### config.mk
export PLATFORM = ihp-sg13g2
export DESIGN_NAME = addsub_arbiter
export DESIGN_NICKNAME = d
export VERILOG_FILES = /design/src/rtl/addsub_arbiter.sv
export SDC_FILE = /design/constraint.sdc
export NUM_CORES = 1
export LEC_CHECK = 0
export BUFFER_PORTS_ARGS = -buffer_cell sg13g2_buf_4
export CAP_MARGIN = 20
export CELL_PAD_IN_SITES_DETAIL_PLACEMENT = 0
export CELL_PAD_IN_SITES_GLOBAL_PLACEMENT = 1
export CORE_MARGIN = 25
export CORE_UTILIZATION = 35
export CTS_CLUSTER_DIAMETER = 30
export DETAILED_ROUTE_END_ITERATION = 16
export GPL_ROUTABILITY_DRIVEN = 0
export PLACE_DENSITY_LB_ADDON = 0.1
export SLEW_MARGIN = 5
export SYNTH_ARGS = -nofsm -noshare
export SYNTH_HDL_FRONTEND = slang
export SYNTH_SLANG_ARGS = --single-unit
### constraint.sdc
create_clock -name clk -period 3.3 [get_ports clk]
set_input_delay 0 -clock clk [delete_from_list [all_inputs] [get_ports clk]]
set_output_delay 0 -clock clk [all_outputs]
set_load 0.02 [all_outputs]
### src/rtl/addsub_arbiter.sv
// Two-requester round-robin front end sharing one 4-bit add/sub slice, one nibble per cycle.
// Optional build macro ADDSUB_ARB_SAT_EN clamps overflowing results to the signed limit.
module addsub_arbiter #(
  parameter int NIB = 2
) (
  input  logic             clk,
  input  logic             rst,
  input  logic             req0_valid,
  output logic             req0_ready,
  input  logic [4*NIB-1:0] req0_a,
  input  logic [4*NIB-1:0] req0_b,
  input  logic             req0_sub,
  input  logic             req1_valid,
  output logic             req1_ready,
  input  logic [4*NIB-1:0] req1_a,
  input  logic [4*NIB-1:0] req1_b,
  input  logic             req1_sub,
  output logic             rsp_valid,
  input  logic             rsp_ready,
  output logic [4*NIB-1:0] rsp_y,
  output logic             rsp_cout,
  output logic             rsp_ovf,
  output logic             rsp_id
);

  localparam int W  = 4 * NIB;
  localparam int IW = (NIB > 1) ? $clog2(NIB) : 1;

  typedef enum logic [1:0] {
    IDLE = 2'd0,
    EXEC = 2'd1,
    DONE = 2'd2
  } state_t;

  state_t          state;
  logic            prio;
  logic [IW-1:0]   idx;
  logic            carry;
  logic [W-1:0]    a_r;
  logic [W-1:0]    b_r;
  logic            sub_r;
  logic            id_r;
  logic [W-1:0]    y_r;

  logic            any_valid;
  logic            grant;
  logic            accept;
  logic [3:0]      a_nib;
  logic [3:0]      b_nib;
  logic [4:0]      nib_sum;
  logic [W-1:0]    y_next;
  logic            ovf_next;
  logic [W-1:0]    y_final;

  // A lone valid requester always wins; a tie goes to whoever is owed a turn.
  always_comb begin
    any_valid = req0_valid | req1_valid;
    grant     = 1'b0;
    if (req0_valid && !req1_valid) begin
      grant = 1'b0;
    end else if (req1_valid && !req0_valid) begin
      grant = 1'b1;
    end else if (req0_valid && req1_valid) begin
      grant = prio;
    end
  end

  assign req0_ready = (state == IDLE) && any_valid && !grant;
  assign req1_ready = (state == IDLE) && any_valid && grant;
  assign accept     = (req0_valid && req0_ready) || (req1_valid && req1_ready);

  // One ripple slice: the current nibble plus the carry held over from the previous one.
  always_comb begin
    a_nib   = a_r[{idx, 2'b00} +: 4];
    b_nib   = b_r[{idx, 2'b00} +: 4] ^ {4{sub_r}};
    nib_sum = {1'b0, a_nib} + {1'b0, b_nib} + {4'b0000, carry};
    y_next  = y_r;
    y_next[{idx, 2'b00} +: 4] = nib_sum[3:0];
    ovf_next = (a_r[W-1] == (b_r[W-1] ^ sub_r)) && (y_next[W-1] != a_r[W-1]);
`ifdef ADDSUB_ARB_SAT_EN
    if (ovf_next) begin
      y_final = a_r[W-1] ? {1'b1, {(W-1){1'b0}}} : {1'b0, {(W-1){1'b1}}};
    end else begin
      y_final = y_next;
    end
`else
    y_final = y_next;
`endif
  end

  // Response fields are loaded on the final nibble so they sit still for the whole of DONE.
  always_ff @(posedge clk or posedge rst) begin
    if (rst) begin
      state     <= IDLE;
      prio      <= 1'b0;
      idx       <= '0;
      carry     <= 1'b0;
      a_r       <= '0;
      b_r       <= '0;
      sub_r     <= 1'b0;
      id_r      <= 1'b0;
      y_r       <= '0;
      rsp_valid <= 1'b0;
      rsp_y     <= '0;
      rsp_cout  <= 1'b0;
      rsp_ovf   <= 1'b0;
      rsp_id    <= 1'b0;
    end else begin
      case (state)
        IDLE: begin
          if (accept) begin
            a_r   <= grant ? req1_a : req0_a;
            b_r   <= grant ? req1_b : req0_b;
            sub_r <= grant ? req1_sub : req0_sub;
            carry <= grant ? req1_sub : req0_sub;
            id_r  <= grant;
            idx   <= '0;
            state <= EXEC;
          end
        end
        EXEC: begin
          y_r   <= y_next;
          carry <= nib_sum[4];
          if (idx == IW'(NIB - 1)) begin
            idx       <= '0;
            state     <= DONE;
            rsp_valid <= 1'b1;
            rsp_y     <= y_final;
            rsp_cout  <= nib_sum[4];
            rsp_ovf   <= ovf_next;
            rsp_id    <= id_r;
          end else begin
            idx <= idx + IW'(1);
          end
        end
        DONE: begin
          if (rsp_ready) begin
            rsp_valid <= 1'b0;
            prio      <= ~rsp_id;
            state     <= IDLE;
          end
        end
        default: begin
          state <= IDLE;
        end
      endcase
    end
  end

endmodule
# After elaboration in Yosys (flattened, before gate mapping)
# Cells that the tools add are included.
# totals
regBits	43
input_bits	39
output_inout_bits	14
elab_cells	74
# op_classes
addsub	4
eq_ne	7
n_shift	4
n_mux	19
n_bitwise	4
reduce_logical	22
# op_table
operator	count
$mux 8	2
$shiftx 8x4->4	2
$logic_and 1x1->1	9
$mux 1	9
$bwmux 8	1
$reduce_and 2->1	4
$shift 4x5->8 const A	1
$shiftx 4x5->8	1
$mux 2	3
$ne 2x2->1 const B	3
$pmux 1 s2	3
$pmux 2 s3	1
$reduce_and 3->1	2
$add 4x4->5	1
$add 5x1->5	1
$neg 3->5	1
$reduce_bool 2->1	2
$xor 4x4->4	1
$logic_not 1->1	3
$eq 2x1->1 const B	1
$eq 2x2->1 const B	1
$logic_not 2->1	1
$add 1x1->1 const B	1
$eq 1x1->1	1
other kinds (5)	5

# Longest topological paths before layout
# Gate-level depths: netlist of run 1.
# depth
depth_word	10
ltp_mapped	8
mapped_depth_nobuf	6

# Least setup slack after synthesis of run 1
# OpenSTA, ideal clock, no wires.
# synth_timing
path_kind	register to register
start	reg idx
end	reg rsp_y[7]
setup_time_ps	131
arrival_ps	977
required_time_ps	3169
setup_slack_ps	2192
path_stages_with_launch	8
n_path_buf	1
period_less_slack_ps	1108
cell_sequence	dfrbpq_1 > buf_8 > and2_1 > mux2_1 > nor4_2 > o21ai_1 > mux2_1 > nand4_1
# synth_via
elab_chain_len	6
word_cells_on_any_way	10
classes_between	add/sub (3); shift (4); mux (1); bitwise (1); reduce/logical (1)
# synth_lines
item	line_no	text
start, declared	37	logic [IW-1:0] idx;
start signal, assigned	133	idx <= idx + IW'(1);
$shiftx 8x4->4	75	b_nib = b_r[{idx, 2'b00} +: 4] ^ {4{sub_r}};
$xor 4x4->4	75	
$add 4x4->5	76	nib_sum = {1'b0, a_nib} + {1'b0, b_nib} + {4'b0000, carry};
$add 5x1->5	76	
$shiftx 4x5->8	78	y_next[{idx, 2'b00} +: 4] = nib_sum[3:0];
$bwmux 8	78	
end signal, assigned	128	rsp_y <= y_final;
end, declared	20	output logic [4*NIB-1:0] rsp_y,
# Parallel ways exist; a longest one is shown, timed or not.
# A chain may end at the register's enable or synchronous reset.

# Worst setup path after layout of run 1
# layout_timing
start	reg state[1]
end	reg a_r[1]
# layout_via
elab_chain_len	6
word_cells_on_any_way	8
classes_between	reduce/logical (8)
# layout_lines
item	line_no	text
start, declared	35	state_t state;
start signal, assigned	94	state <= IDLE;
start signal, assigned	118	state <= EXEC;
start signal, assigned	126	state <= DONE;
$logic_not 2->1 *	68, 69, 109	
$logic_and 1x1->1	68, 69	
$logic_and 1x1->1 (on tied branches)	68, 69	
$logic_and 1x1->1	70	assign accept = (req0_valid && req0_ready) || (req1_valid && req1_ready);
$logic_or 1x1->1	70	
$reduce_and 2->1 (no line) *	-	
end signal, assigned	112	a_r <= grant ? req1_a : req0_a;
end, declared	39	logic [W-1:0] a_r;
# Every way passes the cells marked *; elsewhere a longest branch is shown, timed or not.

==> results of run 1 <==
==> power by group through the flow <==
stage / combinational (mW) / sequential [mW] / clock, mW
3_5_place_dp: 1.06 / 1.12 / 0
6_report: 1.12 / 1.10 / 0.203
4_1_cts: 1.14 / 1.11 / 0.213
5_1_grt: 1.26 / 1.13 / 0.232
3_3_place_gp: 1.06 / 1.11 / 0
2_1_floorplan: 0.786 / 1.11 / 0
==> cell usage in the layout, fill, tap and decap left out, types with 2 or more instances in the layout <==
cell	netlist	final
buf_4	0	61
nand2_1	41	41
dfrbpq_1	39	39
dlygate4sd3_1	0	32
a22oi_1	19	19
buf_1	7	19
mux2_1	17	17
nand2b_1	17	17
o21ai_1	16	16
inv_1	12	13
xnor2_1	10	10
nor2_1	10	10
a21oi_1	10	10
nor2b_1	7	7
a221oi_1	7	7
and2_1	5	5
a21o_1	5	5
or2_1	5	5
nand4_1	4	4
or3_1	3	3
nor3_1	3	3
xor2_1	3	3
nand3b_1	2	2
and3_1	2	2
==> state kept, by name (all words and copies together), names as in the netlist <==
signal,cells
a_r,8
b_r,8
carry,1
id_r,1
idx,1
prio,1
rsp_cout,1
rsp_id,1
rsp_ovf,1
rsp_valid,1
rsp_y,8
state,2
sub_r,1
y_r,4
==> through the flow <==
stage               hold WS [ns]  total power, mW  setup slack (ns)  instance area, sq um  utilization, %
global placement           0.161             2.17              1.89                  4910            42.9
global route             0.00151             2.63              1.39                  5560            48.7
finish                   0.00719             2.43              1.57                  5560            48.7
floorplan                 0.0814             1.89              2.19                  4140               -
detailed placement         0.161             2.18              1.82                  4910            42.9
CTS                     0.000949             2.46              1.57                  5560            48.7
==> worst paths after layout <==
path / from / to / slack (ns)
worst max-delay path: state[1] / a_r[1] / 1.57
worst min-delay path: req1_a[2] / a_r[2] / 0.007
worst max register to register: state[1] / a_r[1] / 1.57
worst min register to register: y_r[0] / y_r[0] / 0.29
max in group asynchronous: rst / y_r[2] / 2.49
min in group asynchronous: rst / rsp_id / 0.07
==> timing repair <==
item | in CTS | in global routing
hold buffers | 32 | 0
setup endpoints to repair | 0 | 0
hold endpoints to repair | 17 | 0
==> metal layers <==
layer | GRT usage (%) | part of all wire (%)
Metal5 | 0 | 0
Metal4 | 0 | 2.1
Metal3 | 8.19 | 50
Metal2 | 10.7 | 48
==> cell type report <==
class,count,area [sq um],area share (%)
sequential,39,1910,34.3
clock buffer,9,131,2.35
clock inverter,1,5.44,0.0978
timing repair buffer,103,1420,25.4
inverter,13,72.6,1.30
multi-input combinational,192,2030,36.5
==> kinds of logic (layout without fill, tap and decap cells) <==
family,after synthesis,count (layout)
AO/OA/AOI/OAI,57,57
XOR/XNOR,13,13
buffers and inverters,24,126
flip-flops,39,39
multiplexers,17,17
AND/OR/NAND/NOR,105,105
==> synthesized netlist by cell type <==
cell	instances	area, sq um
nor2_1	10	72.6
nor3_2	1	16.3
nor2_2	1	10.9
a21oi_1	10	90.7
nand3b_1	2	25.4
nor4_1	1	10.9
or2_1	5	45.4
a221oi_1	7	102
or4_1	1	14.5
nor2b_1	7	63.5
nand4_1	4	43.5
nor2b_2	1	12.7
xnor2_1	10	145
o21ai_1	16	145
mux2_1	17	308
dfrbpq_1	39	1910
and3_1	2	25.4
a21o_1	5	63.5
and2_1	5	45.4
buf_8	3	70.8
nand2b_1	17	154
inv_2	1	7.26
a22oi_1	19	206
nor3_1	3	27.2
nor4_2	1	21.8
buf_1	7	50.8
or3_1	3	38.1
buf_2	1	9.07
inv_1	12	65.3
nand2_1	41	298
xor2_1	3	43.5
==> critical path, stage by stage, from the launching register on <==
cell	delay (ns)
dfrbpq_1	0.25
nor2_1	0.09
o21ai_1	0.22
nor2b_2	0.16
buf_1	0.17
buf_1	0.19
a22oi_1	0.10
dlygate4sd3_1	0.40
nand2_1	0.04
==> flow_summary.yaml, run 1 <==
routing:
  drc_errors: 0
  vias: 2038
  wl_mm: 8.38
  viasPerCell: 5.71
  drtAntennaViolNets: 0
  wl_metal4_microns: 177
  drt_iter0_drc: 95
  routedLengthmetal2_mm: 4.05
  firstDrtPassIters: 4
  route.detailed.wl_per_inst_microns: 23.5
  metal3_length_mm: 4.15
yosys:
  ys_types: 31
  synth_xor_area_share_pct: 4.55
  yosys.area_share.simple_pct: 22.3
  seq_area_frac_synth_pct: 46.1
  synth_comb_area_leader: "simple AND/OR/NAND/NOR gates"
  avgSynthCellArea_sq_um: 16.3
  synth-seq-cells: 39
  synth_compound_area_share_pct: 14.7
  syn_area_sq_um: 4140
  muxShareOfSynthArea_pct: 7.44
  syn_inst: 255
  synth_warnings: 1
  synth_fp_nets: 294
timing:
  drv_fanout: 0
  period_share_pct: 52.3
  setup_viol: 0
  finalHoldViolCount: 0
  max_freq_ghz: 0.579
  fin_crit_ns: 1.73
  drv_slew: 0
  slew_headroom_pct: 82.5
  tightestPinTransition_ns: 0.438
  clock_skew_ns: 0.00393
  rsz0062_at_grt: "false"
  fin_setup_tns_ns: 0
worst_hold_path:
  whs_path_depth: 3
  min_path_type: "input pin to flop"
worst_setup_path:
  cp.arrival_ns: 1.84
  endpoint_kind: "flop"
  worst-setup-path-type: "flop to flop"
  startpoint_type: "flop"
  reg2reg_depth: 8
  critPathMaxFanout: 8
  critPathRequiredTime_ns: 3.42
cells_and_area:
  area_growth_pct: 34.3
  nNetsFinal: 397
  drive_gt1_share_pct: 18.5
  antenna_cells: 0
  fillers: 683
  layout.cells.non_filler: 357
pwr:
  p_switching_mw: 0.762
  p_comb_share_pct: 46.3
  clkPwrFrac_pct: 8.4
  peakVddDrop_mv: 3.65
  switching_share_pct: 31.4
  power.density_nw_per_um2: 436
  power_leakage_nw: 405
  p_int_mw: 1.66
  pwr-share-seq_pct: 45.4
cts:
  clockRootBuffer: "buf_4"
  cts_tree: "done"
  htreeDepth: 3
  cts_buffers: 9
  cts_buffer_depth: 2
  ctsResizeCount: 0
  cts_setup_buffers: 0
  cts.reportedPaths.clkPinSlew_ns: 0.04
  insertion_delay_ns: 0.23
  clock-sinks: 39
floorplanning:
  die_area_sq_um: 25200
  die_h_microns: 159
  num_rows: 28
  die_x_microns: 159
  start_util_pct: 36.3
  coreArea_sq_um: 11400
  pin_count: 53
  taps: 0
global_routing:
  grt.total_usage_pct: 4.65
  grt_overflow: 0
  grt_pass1_vias: 2198
  grt_antenna_before_repair: 0
  grt_pass1_wl_mm: 13.4
  grt_max_degree: 9
run_status:
  status: "finished, final reports clean"
flow_run:
  max-cap-violations: 0
place:
  dp.cells: 315
  port_buffers: 52
  dp_hpwl_mm: 6.77
No activity file was read; power rests on OpenSTA's default activity.
==> run 2: changes to the inputs <==
- ABC_AREA: default -> 1
- clock period: 3.3 -> 1.55 ns (I/O delays scaled with it)
==> run 2 against run 1 <==
  * Die area decreased by 8.4%
  * First-iteration DRC count down 27%
  * Highest routed layer unchanged
  * Wire length down 8.8%
  * Via count down 15%
  * Critical path depth is 2 lower
  * Non-clock buffer count grew 5
  * Largest cell class is now sequential cells
  * Utilization rose by 3.0 points
==> flow_summary.yaml, run 2 <==
timing:
  setup_viol: 0
  fin_crit_ns: 1.45
  clock_skew_ns: 0.00573
  slew_headroom_pct: 90.0
  finalHoldViolCount: 0
  holdWs_ns: 0.0593
  drv_slew: 0
  drv_fanout: 0
  max_freq_ghz: 0.691
  tightestPinTransition_ns: 0.250
  fin_setup_tns_ns: 0
  period_share_pct: 93.4
  rsz0062_at_grt: "false"
yosys:
  syn_area_sq_um: 3640
  syn_inst: 225
  seq_area_frac_synth_pct: 53.8
  synthTopCellsByCount: "nand2_1, dfrbpq_1, o21ai_1"
  synth-seq-cells: 40
  yosysTopAreaCell: "dfrbpq_1"
  synth.most_common_cell: "nand2_1"
  netlist.area_leader.share_pct: 53.8
  avgSynthCellArea_sq_um: 16.2
  ys_types: 21
  synth_fp_nets: 264
  synth_warnings: 1
  synth.area.top_cells: "dfrbpq_1, nand2_1, o21ai_1, mux2_1, nand3_1"
  synth_flop_cell: "dfrbpq_1"
cts:
  insertion_delay_ns: 0.23
  cts_buffer_depth: 2
  cts_tree: "done"
  cts.reportedPaths.clkPinSlew_ns: 0.04
  clockRootBuffer: "buf_4"
  htreeDepth: 3
  clock-sinks: 40
  cts_buffers: 9
global_routing:
  grt_pass1_vias: 1956
  grt_antenna_before_repair: 0
  grt.total_usage_pct: 4.69
  grt_overflow: 0
  grt_max_degree: 9
  grt_pass1_wl_mm: 12.0
worst_setup_path:
  critPathMaxFanout: 8
  path_buf_inv: 2
  endpoint_kind: "flop"
  critPathMaxStageDelay_ns: 0.37
  crit_slowest_cell: "dlygate4sd3_1"
  worst-setup-path-type: "flop to flop"
  cp_top_family: "buffers and inverters"
  startpoint_type: "flop"
  cp.arrival_ns: 1.56
  path_cells: "o21ai_1 -> nor2b_1 -> buf_2 -> nand2_1 -> nand3_1 -> dlygate4sd3_1"
  critPathRequiredTime_ns: 1.66
routing:
  vias: 1731
  drt_iter0_drc: 69
  wl_mm: 7.64
  drtAntennaViolNets: 0
  routedLengthmetal2_mm: 3.87
  route.detailed.wl_per_inst_microns: 22.9
  viasPerCell: 5.18
  drc_errors: 0
  metal3_length_mm: 3.70
  firstDrtPassIters: 4
  wl_metal4_microns: 67
cells_and_area:
  layout.cells.non_filler: 334
  final_cell_mix: "buf_4, nand2_1, dfrbpq_1"
  drive_gt1_share_pct: 22.2
  final_common_cell: "buf_4"
  top_regs: "a_r (8), b_r (8), rsp_y (8)"
  fin_area_sq_um: 5150
  area_growth_pct: 41.3
  antenna_cells: 0
  final_core_util_pct: 51.7
  nNetsFinal: 375
  fillers: 584
floorplanning:
  taps: 0
  coreArea_sq_um: 9950
  die_h_microns: 152
  start_util_pct: 36.6
  die_x_microns: 152
  num_rows: 26
  die_area_sq_um: 23100
  pin_count: 53
place:
  placed_area_sq_um: 4450
  dp_hpwl_mm: 5.83
  port_buffers: 52
  dp.cells: 290
pwr:
  power.density_nw_per_um2: 979
  peakVddDrop_mv: 23.8
  power_leakage_nw: 338
run_status:
  status: "finished, final reports clean"
worst_hold_path:
  min_path_type: "input pin to asynchronous set/reset pin"
flow_run:
  max-cap-violations: 0
run 2: cells by family (layout without fill, tap and decap cells):
family                 after synthesis  count (layout)  share of synthesized area (%)
AO/OA/AOI/OAI                       41              41                           10.8
flip-flops                          40              40                           53.8
AND/OR/NAND/NOR                     91              91                           20.3
buffers and inverters               34             143                           6.72
multiplexers                         9               9                           4.48
XOR/XNOR                            10              10                           3.98
run 2: per-layer routing:
metal,vias to the layer above,global-route usage (%),share of wire (%)
Metal1,979,-,-
Metal4,0,0,0.88
Metal3,12,8.25,48
Metal5,-,0,0
Metal2,740,10.8,51
run 2: final timing paths:
check	startpoint	endpoint	slack [ns]	cells after the start
hold / removal	rst	a_r[0]	0.06	2
min in group clk	req0_sub	sub_r	0.08	4
setup reg to reg	prio	b_r[3]	0.10	6
max in group asynchronous	rst	rsp_id	1.00	4
setup / recovery	prio	b_r[3]	0.10	6
hold reg to reg	id_r	rsp_id	0.30	2
run 2: area by class of cell:
cell class                 count  area (sq um)  share of cell area, %
clock buffer                   9           131                   2.54
sequential                    40          1960                   38.1
inverter                      26           149                   2.89
multi-input combinational    151          1440                   28.0
timing repair buffer         108          1460                   28.4
run 2: where the power goes:
group,switching (mW),total [mW],internal (mW)
clock,0.218,0.431,0.212
combinational,1.09,2.31,1.21
sequential,0.187,2.30,2.11
run 2: repair_timing:
action | 4_1_cts | 5_1_grt
gates resized for setup | 0 | 5
setup buffers | 0 | 2
endpoints found under the hold margin | 18 | 0
setup endpoints to repair | 0 | 17
hold buffers | 33 | 0
run 2: through the flow:
step / total power [mW] / setup WS (ns)
global placement: 4.30 / 0.195
detailed placement: 4.32 / 0.158
finish: 5.04 / 0.102
CTS: 5.07 / 0.0501
floorplan: 3.74 / 0.263
global route: 5.42 / 0.0228
==> run 3: changes to the inputs <==
- CORE_MARGIN: 25 -> 20
- CORE_UTILIZATION: 35 -> 38
==> run 3 against run 2 <==
  * Wire length down 3.2%
  * Non-clock buffer count unchanged
  * Clock-buffer cell count unchanged
  * Sequential power barely moved
  * Setup slack better by 0.044 ns
  * Sequential cell count unchanged
  * Register-to-register slack better by 0.04 ns
  * Cell area rose by 0.63%
  * Critical endpoint is now rsp_ovf
  * Largest cell class unchanged
  * First-iteration DRC count up 19%
  * Cell count unchanged
  * Die area decreased by 18%
==> flow_summary.yaml, run 3 (synthesized netlist as in run 2, its figures left out) <==
worst_setup_path:
  worst-setup-path-type: "flop to flop"
  crit_slowest_cell: "dfrbpq_2"
  crit_top_cell: "nand2_1"
  critPathMaxStageDelay_ns: 0.24
  endpoint_kind: "flop"
  cp_num_cells: 13
  cp.arrival_ns: 1.52
  startpoint_type: "flop"
  critPathRequiredTime_ns: 1.67
  path_cells: "buf_2 -> nand2_1 -> and2_1 -> a21oi_1 -> a21oi_1 -> o21ai_1 -> nand2_2 -> nand3_1 -> nand3_1 -> nand2_1 -> nand2_1 -> nand3_1 -> nand2_1"
  reg2reg_depth: 13
  critPathMaxFanout: 6
  cp_top_family: "simple AND/OR/NAND/NOR gates"
  crit_path_start: "idx"
  reg2reg_from: "idx"
  timing.rr.end: "rsp_ovf"
  path_buf_inv: 1
  cp-endpoint: "rsp_ovf"
  r2r_setup_slack_ns: 0.15
cts:
  clock-sinks: 40
  cts.reportedPaths.clkPinSlew_ns: 0.04
  clockRootBuffer: "buf_4"
  htreeDepth: 3
  cts_buffer_depth: 2
  cts_buffers: 9
  insertion_delay_ns: 0.23
  cts_tree: "done"
floorplanning:
  coreArea_sq_um: 9210
  pin_count: 53
  die_area_sq_um: 19000
  taps: 0
  die_h_microns: 138
  die_x_microns: 138
  start_util_pct: 39.6
  num_rows: 25
routing:
  route.detailed.wl_per_inst_microns: 22.1
  wl_mm: 7.39
  metal3_length_mm: 3.28
  firstDrtPassIters: 4
  drtAntennaViolNets: 0
  routedLengthmetal2_mm: 4.06
  viasPerCell: 5.19
  vias: 1735
  wl_metal4_microns: 61
  drc_errors: 0
  drt_iter0_drc: 82
timing:
  tightestPinTransition_ns: 0.346
  slew_headroom_pct: 86.2
  rsz0062_at_grt: "false"
  setup_viol: 0
  fin_crit_ns: 1.40
  max_freq_ghz: 0.713
  clock_skew_ns: 0.00454
  period_share_pct: 90.5
  fin_setup_tns_ns: 0
  drv_fanout: 0
  finalHoldViolCount: 0
  drv_slew: 0
cells_and_area:
  layout.cells.non_filler: 334
  top_regs: "a_r (8), b_r (8), rsp_y (8)"
  nNetsFinal: 375
  antenna_cells: 0
  final_cell_mix: "buf_4, nand2_1, dfrbpq_1"
  final_core_util_pct: 56.3
  drive_gt1_share_pct: 23.4
  area_growth_pct: 42.2
  final_common_cell: "buf_4"
pwr:
  peakVddDrop_mv: 11.8
  power.density_nw_per_um2: 975
  power_leakage_nw: 291
place:
  dp_hpwl_mm: 5.52
  dp.cells: 290
  port_buffers: 52
global_routing:
  grt_pass1_wl_mm: 11.5
  grt_overflow: 0
  grt_pass1_vias: 1835
  grt.total_usage_pct: 5.59
  grt_antenna_before_repair: 0
  grt_max_degree: 9
worst_hold_path:
  min_path_type: "input pin to asynchronous set/reset pin"
flow_run:
  max-cap-violations: 0
run_status:
  status: "finished, final reports clean"
## run 3: changes by cell type in the layout (fill, tap and decap cells not counted)
cell,previous run,this run
inv_2,1,0
buf_2,2,4
buf_8,0,1
buf_1,21,16
buf_4,61,63
inv_1,24,25
## run 3: how the worst min path moves through the flow
stage	slack, ns	end	cells after the start	startpoint
2_1_floorplan	0.08	state[1]	1	rsp_ready
3_3_place_gp	0.17	state[1]	2	rsp_ready
3_5_place_dp	0.17	state[1]	2	rsp_ready
4_1_cts	0.05	rsp_y[0]	2	rst
5_1_grt	0.05	rsp_y[0]	2	rst
6_report	0.06	rsp_y[5]	2	rst
## run 3: area by class of cell
class	count	area, sq um
fillers	518	4030
flip-flops and latches	40	1960
repair buffers	108	1500
multi-input cells	151	1440
inverters	26	147
clock buffers	9	131
## run 3: per-layer routing
| metal | vias to the layer above | share of wire, % | track usage [%] |
|---|---|---|---|
| Metal3 | 18 | 44 | 8.92 |
| Metal2 | 736 | 55 | 14.1 |
| Metal4 | 0 | 0.82 | 0 |
| Metal1 | 981 | - | - |
| Metal5 | - | 0 | 0 |
## run 3: stage by stage
stage / worst slack [ns] / total power, mW / area (sq um) / hold slack, ns
floorplan: 0.263 / 3.74 / 3640 / 0.0811
global placement: 0.121 / 4.31 / 4490 / 0.169
detailed placement: 0.0750 / 4.32 / 4490 / 0.168
CTS: 0.0517 / 5.08 / 5160 / 0.0544
global route: 0.0273 / 5.39 / 5180 / 0.0531
finish: 0.147 / 5.05 / 5180 / 0.0608
## run 3: worst register-to-register path, delay by kind of cell (launching register included)
family                 cells  stage delay [ns]
DFF                        1             0.24
buffers and inverters      1             0.13
AOI/OAI and AO/OA          3             0.32
and+or+nand+nor            9             0.59
## run 3: what timing repair did
action                     CTS  global route
hold endpoints to repair    18             0
resized for setup            0             4
hold buffers                33             0
setup buffers                0             2
setup endpoints to repair    0            11
## run 3: power breakdown
group	internal, mW	switching (mW)
sequential	2.11	0.186
combinational	1.23	1.08
clock	0.212	0.224
